==> config.mk <==
export PLATFORM = ihp-sg13g2
export DESIGN_NAME = load_store_unit
export DESIGN_NICKNAME = d
export VERILOG_FILES = /design/src/rtl/load_store_unit.sv
export SDC_FILE = /design/constraint.sdc
export NUM_CORES = 1
export LEC_CHECK = 0
export BUFFER_PORTS_ARGS = -buffer_cell sg13g2_buf_2
export CAP_MARGIN = 15
export CELL_PAD_IN_SITES_DETAIL_PLACEMENT = 0
export CELL_PAD_IN_SITES_GLOBAL_PLACEMENT = 1
export CORE_MARGIN = 25
export CORE_UTILIZATION = 42
export CTS_CLUSTER_SIZE = 7
export DETAILED_ROUTE_END_ITERATION = 10
export HOLD_SLACK_MARGIN = 0.06
export PLACE_DENSITY = 0.95
export REMOVE_ABC_BUFFERS = 1
export SLEW_MARGIN = 20
export SYNTH_ARGS = -nofsm -noshare
export SYNTH_HDL_FRONTEND = slang
export SYNTH_SLANG_ARGS = --single-unit
==> constraint.sdc <==
create_clock -name clk -period 4.1 [get_ports clk]
set_input_delay 0.41 -clock clk [delete_from_list [all_inputs] [get_ports clk]]
set_output_delay 0.41 -clock clk [all_outputs]
set_load 0.005 [all_outputs]
==> src/rtl/load_store_unit.sv <==
// load_store_unit: single-outstanding load/store controller between the memory stage and data_memory
module load_store_unit #(
  parameter int DMEM_DATA_WIDTH = 32,
  parameter int DMEM_ADDR_WIDTH = 12
) (
  input  logic                       clk,
  input  logic                       rst,
  input  logic                       req_valid,
  output logic                       req_ready,
  input  logic                       req_store,
  input  logic [2:0]                 req_funct3,
  input  logic [DMEM_ADDR_WIDTH-1:0] req_addr,
  input  logic [DMEM_DATA_WIDTH-1:0] req_wdata,
  input  logic [4:0]                 req_rd,
  output logic                       resp_valid,
  input  logic                       resp_ready,
  output logic [DMEM_DATA_WIDTH-1:0] resp_data,
  output logic [4:0]                 resp_rd,
  output logic                       resp_misaligned,
  output logic                       resp_illegal,
  output logic                       dmem_wr_en,
  output logic [1:0]                 dmem_rw_mode,
  output logic [DMEM_ADDR_WIDTH-1:0] dmem_addr,
  output logic [DMEM_DATA_WIDTH-1:0] dmem_w_data,
  input  logic [DMEM_DATA_WIDTH-1:0] dmem_r_data
);
  localparam int W = DMEM_DATA_WIDTH;
  typedef enum logic [1:0] {IDLE, ACCESS, CAPTURE, RESP} state_t;
  state_t state, state_n;
  logic store_q;
  logic [2:0] f3_q;
  logic [DMEM_ADDR_WIDTH-1:0] addr_q;
  logic [W-1:0] wdata_q, r_byte, r_half, load_ext, w_byte, w_half;
  logic accept, illegal, misaligned, mem_act;
  assign req_ready = state == IDLE;
  assign resp_valid = state == RESP;
  assign accept = req_valid & req_ready;
  assign illegal = req_store ? req_funct3 > 3'd2 : (req_funct3 == 3'd3 || req_funct3 > 3'd5);
  assign misaligned = (req_funct3[1:0] == 2'b01 && req_addr[0]) || (req_funct3[1:0] == 2'b10 && req_addr[1:0] != 2'b00);
  assign mem_act = state == ACCESS || state == CAPTURE;
  assign dmem_addr = mem_act ? addr_q : '0;
  assign dmem_rw_mode = mem_act ? (f3_q[1] ? 2'b00 : f3_q[0] ? 2'b01 : 2'b10) : 2'b00;
  assign dmem_wr_en = state == ACCESS && store_q;
  assign w_byte = W'(wdata_q[7:0]);
  assign w_half = W'(wdata_q[15:0]);
  assign dmem_w_data = !dmem_wr_en ? '0 : f3_q[1] ? wdata_q : f3_q[0] ? w_half : w_byte;
  assign r_byte = f3_q[2] ? W'(dmem_r_data[7:0]) : W'($signed(dmem_r_data[7:0]));
  assign r_half = f3_q[2] ? W'(dmem_r_data[15:0]) : W'($signed(dmem_r_data[15:0]));
  assign load_ext = f3_q[1] ? dmem_r_data : f3_q[0] ? r_half : r_byte;
  // state register
  always_ff @(posedge clk or posedge rst)
    if (rst) state <= IDLE;
    else state <= state_n;
  // next state: faults skip the memory, stores skip capture
  always_comb begin
    state_n = state;
    case (state)
      IDLE:    state_n = accept ? ((illegal || misaligned) ? RESP : ACCESS) : IDLE;
      ACCESS:  state_n = store_q ? RESP : CAPTURE;
      CAPTURE: state_n = RESP;
      RESP:    state_n = resp_ready ? IDLE : RESP;
      default: state_n = IDLE;
    endcase
  end
  // request capture at accept, load data capture after the memory read
  always_ff @(posedge clk or posedge rst)
    if (rst) begin
      store_q         <= 1'b0;
      f3_q            <= '0;
      addr_q          <= '0;
      wdata_q         <= '0;
      resp_data       <= '0;
      resp_rd         <= '0;
      resp_illegal    <= 1'b0;
      resp_misaligned <= 1'b0;
    end else if (accept) begin
      store_q         <= req_store;
      f3_q            <= req_funct3;
      addr_q          <= req_addr;
      wdata_q         <= req_wdata;
      resp_data       <= '0;
      resp_rd         <= req_rd;
      resp_illegal    <= illegal;
      resp_misaligned <= !illegal && misaligned;
    end else if (state == CAPTURE) resp_data <= load_ext;
endmodule

==> Word level (Yosys, flattened, before mapping) <==
Index checks and enable logic that the tools add are counted.
{ "totals": {"register_bits": 89, "latchBits": 0, "ram_bits": 0, "rom_bits": 0, "memories": 0} }
{ "op_classes": {"n_addsub": 0, "mul": 0, "div": 0, "n_lt_le_gt_ge": 2, "eq_ne": 6, "n_shift": 0, "muxes": 19, "n_bitwise": 1, "n_reduce_logical": 12} }
{ "ops": {"columns": ["cell", "count"], "rows": [
  ["$mux W32", 8],
  ["$mux W16", 1],
  ["$mux W12", 1],
  ["$mux W2", 6],
  ["$pmux W2 S4", 1],
  ["$eq A2 B2 Y1 const B", 3],
  ["$eq A2 B1 Y1 const B", 2],
  ["$logic_and A1 B1 Y1", 4],
  ["$logic_or A1 B1 Y1", 4],
  ["$reduce_bool A2 Y1", 2],
  ["$eq A3 B2 Y1 const B", 1],
  ["$gt A3 B2 Y1 const B", 1],
  ["$gt A3 B3 Y1 const B", 1],
  ["$logic_not A2 Y1", 1],
  ["$mux W1", 2],
  ["$and A1 B1 Y1", 1],
  ["$logic_not A1 Y1", 1]
]} }

==> Depth between registers and ports, before layout <==
Gate-level depths: netlist of run 1.
{ "logic_depth": {"ltp_word": 7, "ltp_mapped": 7} }

==> Least setup slack after synthesis of run 1 <==
No wires, ideal clock.
{ "synth_timing": {"path_type": "reg2out", "from": "register state[0]", "to": "output port dmem_w_data[21]", "arrival_ns": 0.794, "required_time_ns": 3.690, "slack_ns": 2.896, "path_stages_with_launch": 7, "path_buffers": 2, "cell_sequence": "dfrbpq_1 -> nor2b_1 -> and2_2 -> and2_1 -> buf_8 -> buf_8 -> and2_1"} }
{ "synth_via": {"elab_chain_cells": 3} }
{ "synth_rtl": {"columns": ["element", "line", "source"], "rows": [
  ["from (decl)", "29", "state_t state, state_n;"],
  ["from (signal assigned)", "53", "else state <= state_n;"],
  ["$eq A2 B1 Y1", "43", "assign dmem_wr_en = state == ACCESS && store_q;"],
  ["$logic_and A1 B1 Y1", "43", null],
  ["$mux W32", "46", "assign dmem_w_data = !dmem_wr_en ? '0 : f3_q[1] ? wdata_q : f3_q[0] ? w_half : w_byte;"],
  ["to (decl)", "24", "output logic [DMEM_DATA_WIDTH-1:0] dmem_w_data,"]
]} }
No other way between the ends.

==> Final worst setup path of run 1 <==
{ "layout_timing": {"from": "register state[0]", "to": "output port dmem_w_data[16]"} }
The elaborated chain is that of the path after synthesis.

==> flow_metrics.env, run 1 <==
export IMPL_ant_nets=0
export IMPL_start_util_pct=43.6
export IMPL_dieArea_um2=33400
export IMPL_yosysSeqAreaShare_pct=59.0
export IMPL_place_area_um2=8930
export IMPL_synth_top_area_share_pct=59.0
export IMPL_coreArea_um2=17000
export IMPL_gp_congestion=0.573
export IMPL_rsz0062_at_grt="no"
export IMPL_max_slew_margin_pct=86.7
export IMPL_grt_max_degree=17
export IMPL_wl_metal2_um=10000
export IMPL_end_kind="output pin"
export IMPL_clock_skew_ps=2.48
export IMPL_die_h_um=183
export IMPL_powerDensity_nw_per_um2=354
export IMPL_combPwrFrac_pct=27.3
export IMPL_synth_seq_cells=89
export IMPL_viasPerCell=5.58
export IMPL_n_antenna_cell=0
export IMPL_drv_slew=0
export IMPL_post_place_ws_ps=2510
export IMPL_path_max_fanout=8
export IMPL_antenna_found_initial=0
export IMPL_hold_slack_ps=250
export IMPL_fin_crit_ps=1900
export IMPL_htreeDepth=4
export IMPL_tns_ps=0
export IMPL_clkPwrFrac_pct=15.8
export IMPL_critical_path_class="reg -> out"
export IMPL_area_growth_pct=26.7
export IMPL_synth_common_cells="dfrbpq_1 (89), mux2_1 (56), and2_1 (50), o21ai_1 (35), nand3_1 (32)"
export IMPL_synth_top_cell_by_area="dfrbpq_1"
export IMPL_intPower_mw=2.52
export IMPL_violations="fanout limit"
export IMPL_cp_arrival_ps=1490
export IMPL_placed_cells=547
export IMPL_p_sw_mw=0.791
export IMPL_avgSynthCellArea_um2=20.9
export IMPL_p_leak_nw=542
export IMPL_cts_setup_buffers=0
export IMPL_num_fill_cells=930
export IMPL_syn_instance_count=353
export IMPL_rows=34
export IMPL_yosysMostFrequentCell="dfrbpq_1"
export IMPL_timing_fmax_mhz=526
export IMPL_post_cts_resized=0
export IMPL_worst_slack_ps=2200
export IMPL_crit_required_ps=3690
export IMPL_grt_pass1_wl_um=26300
export IMPL_seq_power_share_pct=57.0
export IMPL_grt_pass1_vias=3477
export IMPL_clockBufferDepth=2
export IMPL_fin_nets=655
export IMPL_hold_path_class="in -> reg"
export IMPL_ios=177
export IMPL_wl_per_cell_um=31.5
export IMPL_gr_total_overflow=0
export IMPL_drtIter0Drc=121
export IMPL_max_cap_violations=0
export IMPL_outcome="complete, but fails checks"
export IMPL_dr_pass1_iters=4
export IMPL_finalSetupViolCount=0
export IMPL_yosys_warnings=1
export IMPL_cts_buffers=17
export IMPL_grt_usage_pct=7.19
export IMPL_port_buffers=176
export IMPL_final_hold_viol_count=0
export IMPL_synth_area_leaders="dfrbpq_1 (59%), mux2_1 (14%), and2_1 (6.1%)"
export IMPL_ys_types=23
export IMPL_wl_metal4_um=97
export IMPL_cts_tree="done"
export IMPL_clock_sinks=89
export IMPL_post_route_period_util_pct=46.4
export IMPL_clk_latency_ps=330
export IMPL_clk_pin_slew_ps=40
export IMPL_taps=0
export IMPL_cts_root_buf="buf_4"
export IMPL_synth_top_flop_cell="dfrbpq_1"
export IMPL_dp_hpwl_um=14800
export IMPL_cts_hold_buf=0
export IMPL_drive_above_1_share_pct=34.5
export IMPL_wl_metal3_um=7870
export IMPL_drv_fanout=1
export IMPL_instances_no_fill=571
export IMPL_swShare_pct=23.9
export IMPL_start_kind="register"
export IMPL_syn_area_um2=7390
export IMPL_postLayoutCellArea_um2=9360
export IMPL_vias=3184
export IMPL_peakVddDrop_mv=4.14
export IMPL_worst_pin_slew_ps=334
export IMPL_wirelength_um=18000
export IMPL_drc_errors=0
export IMPL_dieWidth_um=183
[final cells by class]
class	count	area (µm²)	share of cell area, %
repair buffers	222	1930	20.6
clock inverters	7	38.1	0.407
clock buffers	17	392	4.19
inverters	10	54.4	0.581
multi-input cells	226	2590	27.6
flip-flops and latches	89	4360	46.6
[cell usage in the layout (no fill, tap or decap), types with 2 or more instances in the layout]
master | netlist | routed
buf_8 | 8 | 16
nor2_1 | 4 | 4
buf_2 | 3 | 176
and2_1 | 50 | 50
a21o_1 | 8 | 8
o21ai_1 | 35 | 35
a21oi_1 | 18 | 18
nand3b_1 | 2 | 2
or2_1 | 2 | 2
buf_1 | 10 | 46
nand2_1 | 9 | 9
nor2_2 | 2 | 2
a22oi_1 | 2 | 2
inv_1 | 10 | 17
nor2b_1 | 2 | 2
dfrbpq_1 | 89 | 89
mux2_1 | 56 | 56
nand3_1 | 32 | 32
[power groups by stage]
stage | Sequential, mW | Clock [mW] | Combinational (mW)
final | 1.89 | 0.524 | 0.904
after global routing | 1.92 | 0.573 | 1.01
after CTS | 1.89 | 0.537 | 0.920
after detailed placement | 1.90 | 0 | 0.917
after global placement | 1.89 | 0 | 0.890
after floorplan | 1.88 | 0 | 0.514
[routing by layer]
metal / GRT usage (%) / share of wire [%] / vias to the layer above
Metal1: - / - / 1708
Metal3: 11.1 / 44 / 25
Metal4: 0 / 0.54 / 0
Metal5: 0 / 0 / -
Metal2: 18.4 / 56 / 1451
[worst max-delay path: stages (launching register included)]
cell	delay [ps]
dfrbpq_1	250
nor2b_1	130
and2_2	130
and2_1	100
buf_1	160
buf_1	190
and2_1	120
buf_2	80
[path summary, 6_finish.rpt]
path	cells past startpoint	slack, ps	startpoint	endpoint
worst max-delay path	7	2200	state[0]	dmem_w_data[16]
worst min-delay path	3	250	dmem_r_data[1]	resp_data[1]
worst max register to register	6	2650	state[0]	wdata_q[23]
worst min register to register	2	290	resp_data[1]	resp_data[1]
max in group asynchronous	5	2930	rst	resp_data[4]
min in group asynchronous	2	410	rst	resp_rd[1]
[flip-flops by register name (all words and copies together) (netlist names)]
signal           count
f3_q                 3
resp_rd              5
resp_illegal         1
resp_misaligned      1
resp_data           32
state                2
wdata_q             32
store_q              1
addr_q              12
[kinds of logic (layout without fill, tap and decap cells)]
kind of cell / Yosys count / in the layout / synth area share [%]
XOR/XNOR: 1 / 1 / 0.196
AO/OA/AOI/OAI: 63 / 63 / 8.17
multiplexers: 56 / 56 / 13.7
flip-flops: 89 / 89 / 59.0
buffers and inverters: 38 / 256 / 6.01
AND/OR/NAND/NOR: 106 / 106 / 12.9
[stage by stage]
stage | util [%] | total power [mW]
CTS | 55.2 | 3.35
global placement | 52.7 | 2.78
global route | 55.2 | 3.51
detailed placement | 52.7 | 2.82
floorplan | - | 2.39
finish | 55.2 | 3.32
(Power assumes the default switching activity.)
==> run 2, diff against run 1 <==
Settings changed: CORE_UTILIZATION 42 to 39, PLACE_DENSITY 0.95 to 0.92.
Clock period 4.1 ns to 1.9 ns, I/O delays scaled along.
==> run 2 against run 1 <==
Net effect:
- the run still ends with fanout limit unresolved
- critical path depth decreased by 1
- largest power group unchanged
- sequential cell count did not move
- critical endpoint is now dmem_w_data[27]
- total power up 120%
- global-route usage is essentially flat
- clock power is 110% higher
- sequential share of layout area down 4.9 points
- first-iteration DRC count grew 26%
- clock skew up 3.8 ps
- routed wire length rose by 7.4%
- worst setup slack worse by 1900 ps
- count of clock-buffer cells in the layout did not move
==> flow_metrics.env, run 2 (synthesis results as in run 1) <==
export IMPL_outcome="complete, but fails checks"
export IMPL_violations="fanout limit"
export IMPL_multi_input_area_um2=2590
export IMPL_tns_ps=0
export IMPL_drc_errors=0
export IMPL_cts_setup_buffers=0
export IMPL_clk_latency_ps=340
export IMPL_max_slew_margin_pct=86.8
export IMPL_hold_end="resp_data[16]"
export IMPL_cp_arrival_ps=1400
export IMPL_drive_above_1_share_pct=31.4
export IMPL_final_core_util_pct=56.2
export IMPL_num_fill_cells=969
export IMPL_ios=177
export IMPL_whs_path_depth=3
export IMPL_cts_hold_buf=62
export IMPL_fin_nets=725
export IMPL_r2r_start="state[0]"
export IMPL_path_max_fanout=8
export IMPL_cts_root_buf="buf_4"
export IMPL_die_h_um=188
export IMPL_drtIter0Drc=152
export IMPL_clk_pin_slew_ps=40
export IMPL_clockBufferDepth=2
export IMPL_vias=3481
export IMPL_fin_crit_ps=1590
export IMPL_largestRegisters="resp_data x32, wdata_q x32, addr_q x12"
export IMPL_clock_skew_ps=6.29
export IMPL_taps=0
export IMPL_rows=36
export IMPL_r2r_end="wdata_q[17]"
export IMPL_peakVddDrop_mv=7.18
export IMPL_ant_nets=0
export IMPL_p_leak_nw=600
export IMPL_grt_pass1_wl_um=28500
export IMPL_cts_buffers=17
export IMPL_instances_no_fill=641
export IMPL_gp_congestion=0.584
export IMPL_n_antenna_cell=0
export IMPL_dr_pass1_iters=4
export IMPL_final_cell_mix="buf_2 (179), dfrbpq_1 (89), dlygate4sd3_1 (64), mux2_1 (56), and2_1 (50)"
export IMPL_rsz0062_at_grt="no"
export IMPL_wl_per_cell_um=30.1
export IMPL_final_hold_viol_count=0
export IMPL_grt_pass1_vias=3739
export IMPL_dieArea_um2=35200
export IMPL_wirelength_um=19300
export IMPL_hold_start="dmem_r_data[16]"
export IMPL_cts_tree="done"
export IMPL_htreeDepth=4
export IMPL_powerDensity_nw_per_um2=694
export IMPL_regArea_um2=4360
export IMPL_r2r_slack_ps=670
export IMPL_crit_required_ps=1710
export IMPL_dp_hpwl_um=14900
export IMPL_area_growth_pct=41.5
export IMPL_end_kind="output pin"
export IMPL_gr_total_overflow=0
export IMPL_post_cts_resized=0
export IMPL_drv_fanout=1
export IMPL_post_route_period_util_pct=83.8
export IMPL_worst_pin_slew_ps=330
export IMPL_port_buffers=176
export IMPL_start_kind="register"
export IMPL_clock_sinks=89
export IMPL_viasPerCell=5.43
export IMPL_antenna_found_initial=0
export IMPL_coreArea_um2=18600
export IMPL_drv_slew=0
export IMPL_final_common_cell="buf_2"
export IMPL_hold_path_class="in -> reg"
export IMPL_max_cap_violations=0
export IMPL_timing_fmax_mhz=628
export IMPL_grt_usage_pct=7.21
export IMPL_r2r_cells=5
export IMPL_hold_slack_ps=83.6
export IMPL_dieWidth_um=188
export IMPL_finalSetupViolCount=0
export IMPL_start_util_pct=39.7
export IMPL_placed_cells=553
export IMPL_critical_path_class="reg -> out"
export IMPL_p_total_mw=7.26
export IMPL_grt_max_degree=17
[run 2: worst max-delay path by stage]
stage,depth (start not counted),from,end
3_5_place_dp,6,state[0],dmem_w_data[16]
4_1_cts,6,state[0],dmem_w_data[16]
5_1_grt,6,state[0],dmem_w_data[17]
3_3_place_gp,6,state[0],dmem_w_data[16]
2_1_floorplan,3,state[0],addr_q[0]
6_report,6,state[0],dmem_w_data[27]
[run 2: report_power, final]
group	internal, mW	switching (mW)	total, mW
Combinational	1.12	0.942	2.06
Sequential	3.76	0.316	4.08
Clock	0.646	0.477	1.12
Total	5.53	1.73	7.26
[run 2: layout make-up]
class	instances	share of cell area, %
Sequential cell	89	41.7
Timing Repair Buffer	292	29.0
Multi-Input combinational cell	226	24.7
Clock buffer	17	3.74
Inverter	10	0.520
Clock inverter	7	0.364
[run 2: routing by layer]
metal	wire [µm]	vias up	track usage (%)
Metal3	8450	24	11.3
Metal2	10700	1608	18.2
Metal5	0	-	0
Metal1	-	1849	-
Metal4	167	0	0.0994
[run 2: stage by stage]
| stage | area [µm²] | setup slack [ps] |
|---|---|---|
| floorplan | 7000 | -463 |
| global placement | 8990 | 703 |
| detailed placement | 8990 | 648 |
| CTS | 10400 | 279 |
| global route | 10500 | 174 |
| finish | 10500 | 308 |
[run 2: critical path, cell delays in order, from the launching register on]
cell,delay (ps)
dfrbpq_1,250
nor2b_1,130
and2_2,130
and2_1,160
buf_1,190
and2_1,130
buf_2,90
==> run 3, diff against run 2 <==
Settings changed: ABC_AREA set to 1, CORE_UTILIZATION 39 to 34, PLACE_DENSITY 0.92 to 0.88.
Clock period 1.9 ns to 1.4 ns, I/O delays scaled along.
==> run 3 against run 2 <==
Net effect:
- die area increased by 13%
- the flow still finishes with violations (fanout limit)
- first-iteration DRC count increased by 24%
- clock power increased by 120%
- critical path depth increased by 1
- largest cell class unchanged
==> flow_metrics.env, run 3 <==
export IMPL_outcome="complete, but fails checks"
export IMPL_violations="fanout limit"
export IMPL_peakVddDrop_mv=26.0
export IMPL_grt_pass1_wl_um=30200
export IMPL_rsz0062_at_grt="no"
export IMPL_wl_metal2_um=10900
export IMPL_p_leak_nw=760
export IMPL_clock_skew_ps=4.27
export IMPL_grt_usage_pct=6.82
export IMPL_cp_arrival_ps=1130
export IMPL_rows=39
export IMPL_powerDensity_nw_per_um2=977
export IMPL_htreeDepth=4
export IMPL_wirelength_um=20300
export IMPL_clock_sinks=89
export IMPL_drc_errors=0
export IMPL_post_place_ws_ps=241
export IMPL_synth_top_flop_cell="dfrbpq_1"
export IMPL_coreArea_um2=21900
export IMPL_grt_pass1_vias=4337
export IMPL_wl_per_cell_um=26.2
export IMPL_tns_ps=0
export IMPL_avgSynthCellArea_um2=15.9
export IMPL_ys_types=21
export IMPL_final_cell_mix="buf_2 (185), nand2_1 (145), dfrbpq_1 (87), inv_1 (69), dlygate4sd3_1 (59)"
export IMPL_yosys_warnings=1
export IMPL_fin_nets=860
export IMPL_drtIter0Drc=188
export IMPL_syn_instance_count=477
export IMPL_whs_path_depth=3
export IMPL_dp_hpwl_um=16100
export IMPL_grt_max_degree=17
export IMPL_hold_path_class="in -> reg"
export IMPL_placed_cells=690
export IMPL_dieWidth_um=199
export IMPL_port_buffers=176
export IMPL_clk_pin_slew_ps=30
export IMPL_start_kind="register"
export IMPL_synth_top_area_share_pct=57.5
export IMPL_crit_required_ps=1260
export IMPL_final_common_cell="buf_2"
export IMPL_area_growth_pct=47.3
export IMPL_gr_total_overflow=0
export IMPL_final_core_util_pct=50.9
export IMPL_dr_pass1_iters=4
export IMPL_max_cap_violations=0
export IMPL_fin_crit_ps=1270
export IMPL_drv_fanout=1
export IMPL_syn_area_um2=7580
export IMPL_synth_top_cell_by_area="dfrbpq_1"
export IMPL_clockBufferDepth=2
export IMPL_taps=0
export IMPL_end_kind="output pin"
export IMPL_ios=177
export IMPL_clk_latency_ps=290
export IMPL_ant_nets=0
export IMPL_largestRegisters="resp_data x32, wdata_q x32, addr_q x12"
export IMPL_die_h_um=199
export IMPL_final_hold_viol_count=0
export IMPL_drive_above_1_share_pct=29.6
export IMPL_num_fill_cells=1254
export IMPL_r2r_cells=6
export IMPL_finalSetupViolCount=0
export IMPL_yosysMostFrequentCell="nand2_1"
export IMPL_critical_path_class="reg -> out"
export IMPL_n_antenna_cell=0
export IMPL_worst_slack_ps=127
export IMPL_viasPerCell=5.09
export IMPL_cts_root_buf="buf_8"
export IMPL_wl_metal3_um=9250
export IMPL_vias=3952
export IMPL_worst_pin_slew_ps=275
export IMPL_synth_seq_cells=89
export IMPL_antenna_found_initial=0
export IMPL_synth_common_cells="nand2_1 (145), dfrbpq_1 (89), inv_1 (63), o21ai_1 (56), nor2_1 (22)"
export IMPL_start_util_pct=34.6
export IMPL_max_slew_margin_pct=89.0
export IMPL_dieArea_um2=39700
export IMPL_yosysSeqAreaShare_pct=57.5
export IMPL_synth_area_leaders="dfrbpq_1 (57%), nand2_1 (14%), o21ai_1 (6.7%)"
export IMPL_cts_buffers=17
export IMPL_gp_congestion=0.575
export IMPL_instances_no_fill=776
export IMPL_wl_metal4_um=178
export IMPL_timing_fmax_mhz=786
export IMPL_path_max_fanout=7
export IMPL_r2r_slack_ps=310
export IMPL_cts_tree="done"
export IMPL_drv_slew=0
export IMPL_post_route_period_util_pct=90.9
run 3: repair_timing:
action                                 4_1_cts  5_1_grt
resized for setup                            2        5
setup endpoints to repair                   15       21
endpoints found under the hold margin       59        0
hold buffers                                59        0
setup buffers                                3        0
run 3: cells by family (layout without fill, tap and decap cells):
| kind of cell | count (synthesis) | in the layout | share of synthesized area (%) |
|---|---|---|---|
| multiplexers | 14 | 14 | 3.35 |
| AND/OR/NAND/NOR | 226 | 226 | 23.6 |
| buffers and inverters | 89 | 388 | 8.47 |
| XOR/XNOR | 1 | 1 | 0.191 |
| AO/OA/AOI/OAI | 58 | 58 | 6.94 |
| flip-flops | 89 | 89 | 57.5 |
run 3: layout make-up:
| cell class | instances | area (µm²) | area share, % |
|---|---|---|---|
| Inverter | 65 | 363 | 3.25 |
| Clock inverter | 7 | 38.1 | 0.341 |
| Clock buffer | 17 | 749 | 6.71 |
| Multi-Input combinational cell | 299 | 2580 | 23.1 |
| Sequential cell | 89 | 4360 | 39.0 |
| Timing Repair Buffer | 299 | 3080 | 27.6 |
run 3: worst paths after layout:
| kind | endpoint | from |
|---|---|---|
| setup / recovery | dmem_w_data[4] | state[0] |
| hold / removal | f3_q[1] | req_funct3[1] |
| setup reg to reg | addr_q[9] | state[0] |
| hold reg to reg | resp_data[6] | resp_data[6] |
| max in group asynchronous | resp_data[19] | rst |
| min in group asynchronous | resp_data[17] | rst |
run 3: through the flow:
stage          area (µm²)  power [mW]  hold slack, ps
6_report            11200        10.9            73.2
3_3_place_gp         9380        8.24             278
3_5_place_dp         9380        8.35             282
5_1_grt             11200        11.5            70.4
4_1_cts             11200        11.0            67.6
2_1_floorplan        7300        6.92             239
run 3: worst max-delay path, cell delays in order, from the launching register on:
cell	delay (ps)
dfrbpq_1	230
nand2_2	70
inv_1	50
nand2_2	70
buf_1	90
buf_1	140
nor2b_1	80
buf_2	100
run 3: power breakdown:
part	total, mW	switching (mW)	internal (mW)
clock	2.51	0.790	1.72
combinational	2.98	1.60	1.38
sequential	5.43	0.326	5.10
total	10.9	2.71	8.21
run 3: layer usage:
metal / GRT usage (%) / share of wire, % / up-vias
Metal1: - / - / 2138
Metal2: 16.7 / 54 / 1766
Metal3: 11.1 / 46 / 46
Metal4: 0 / 0.88 / 2
Metal5: 0 / 0.020 / -
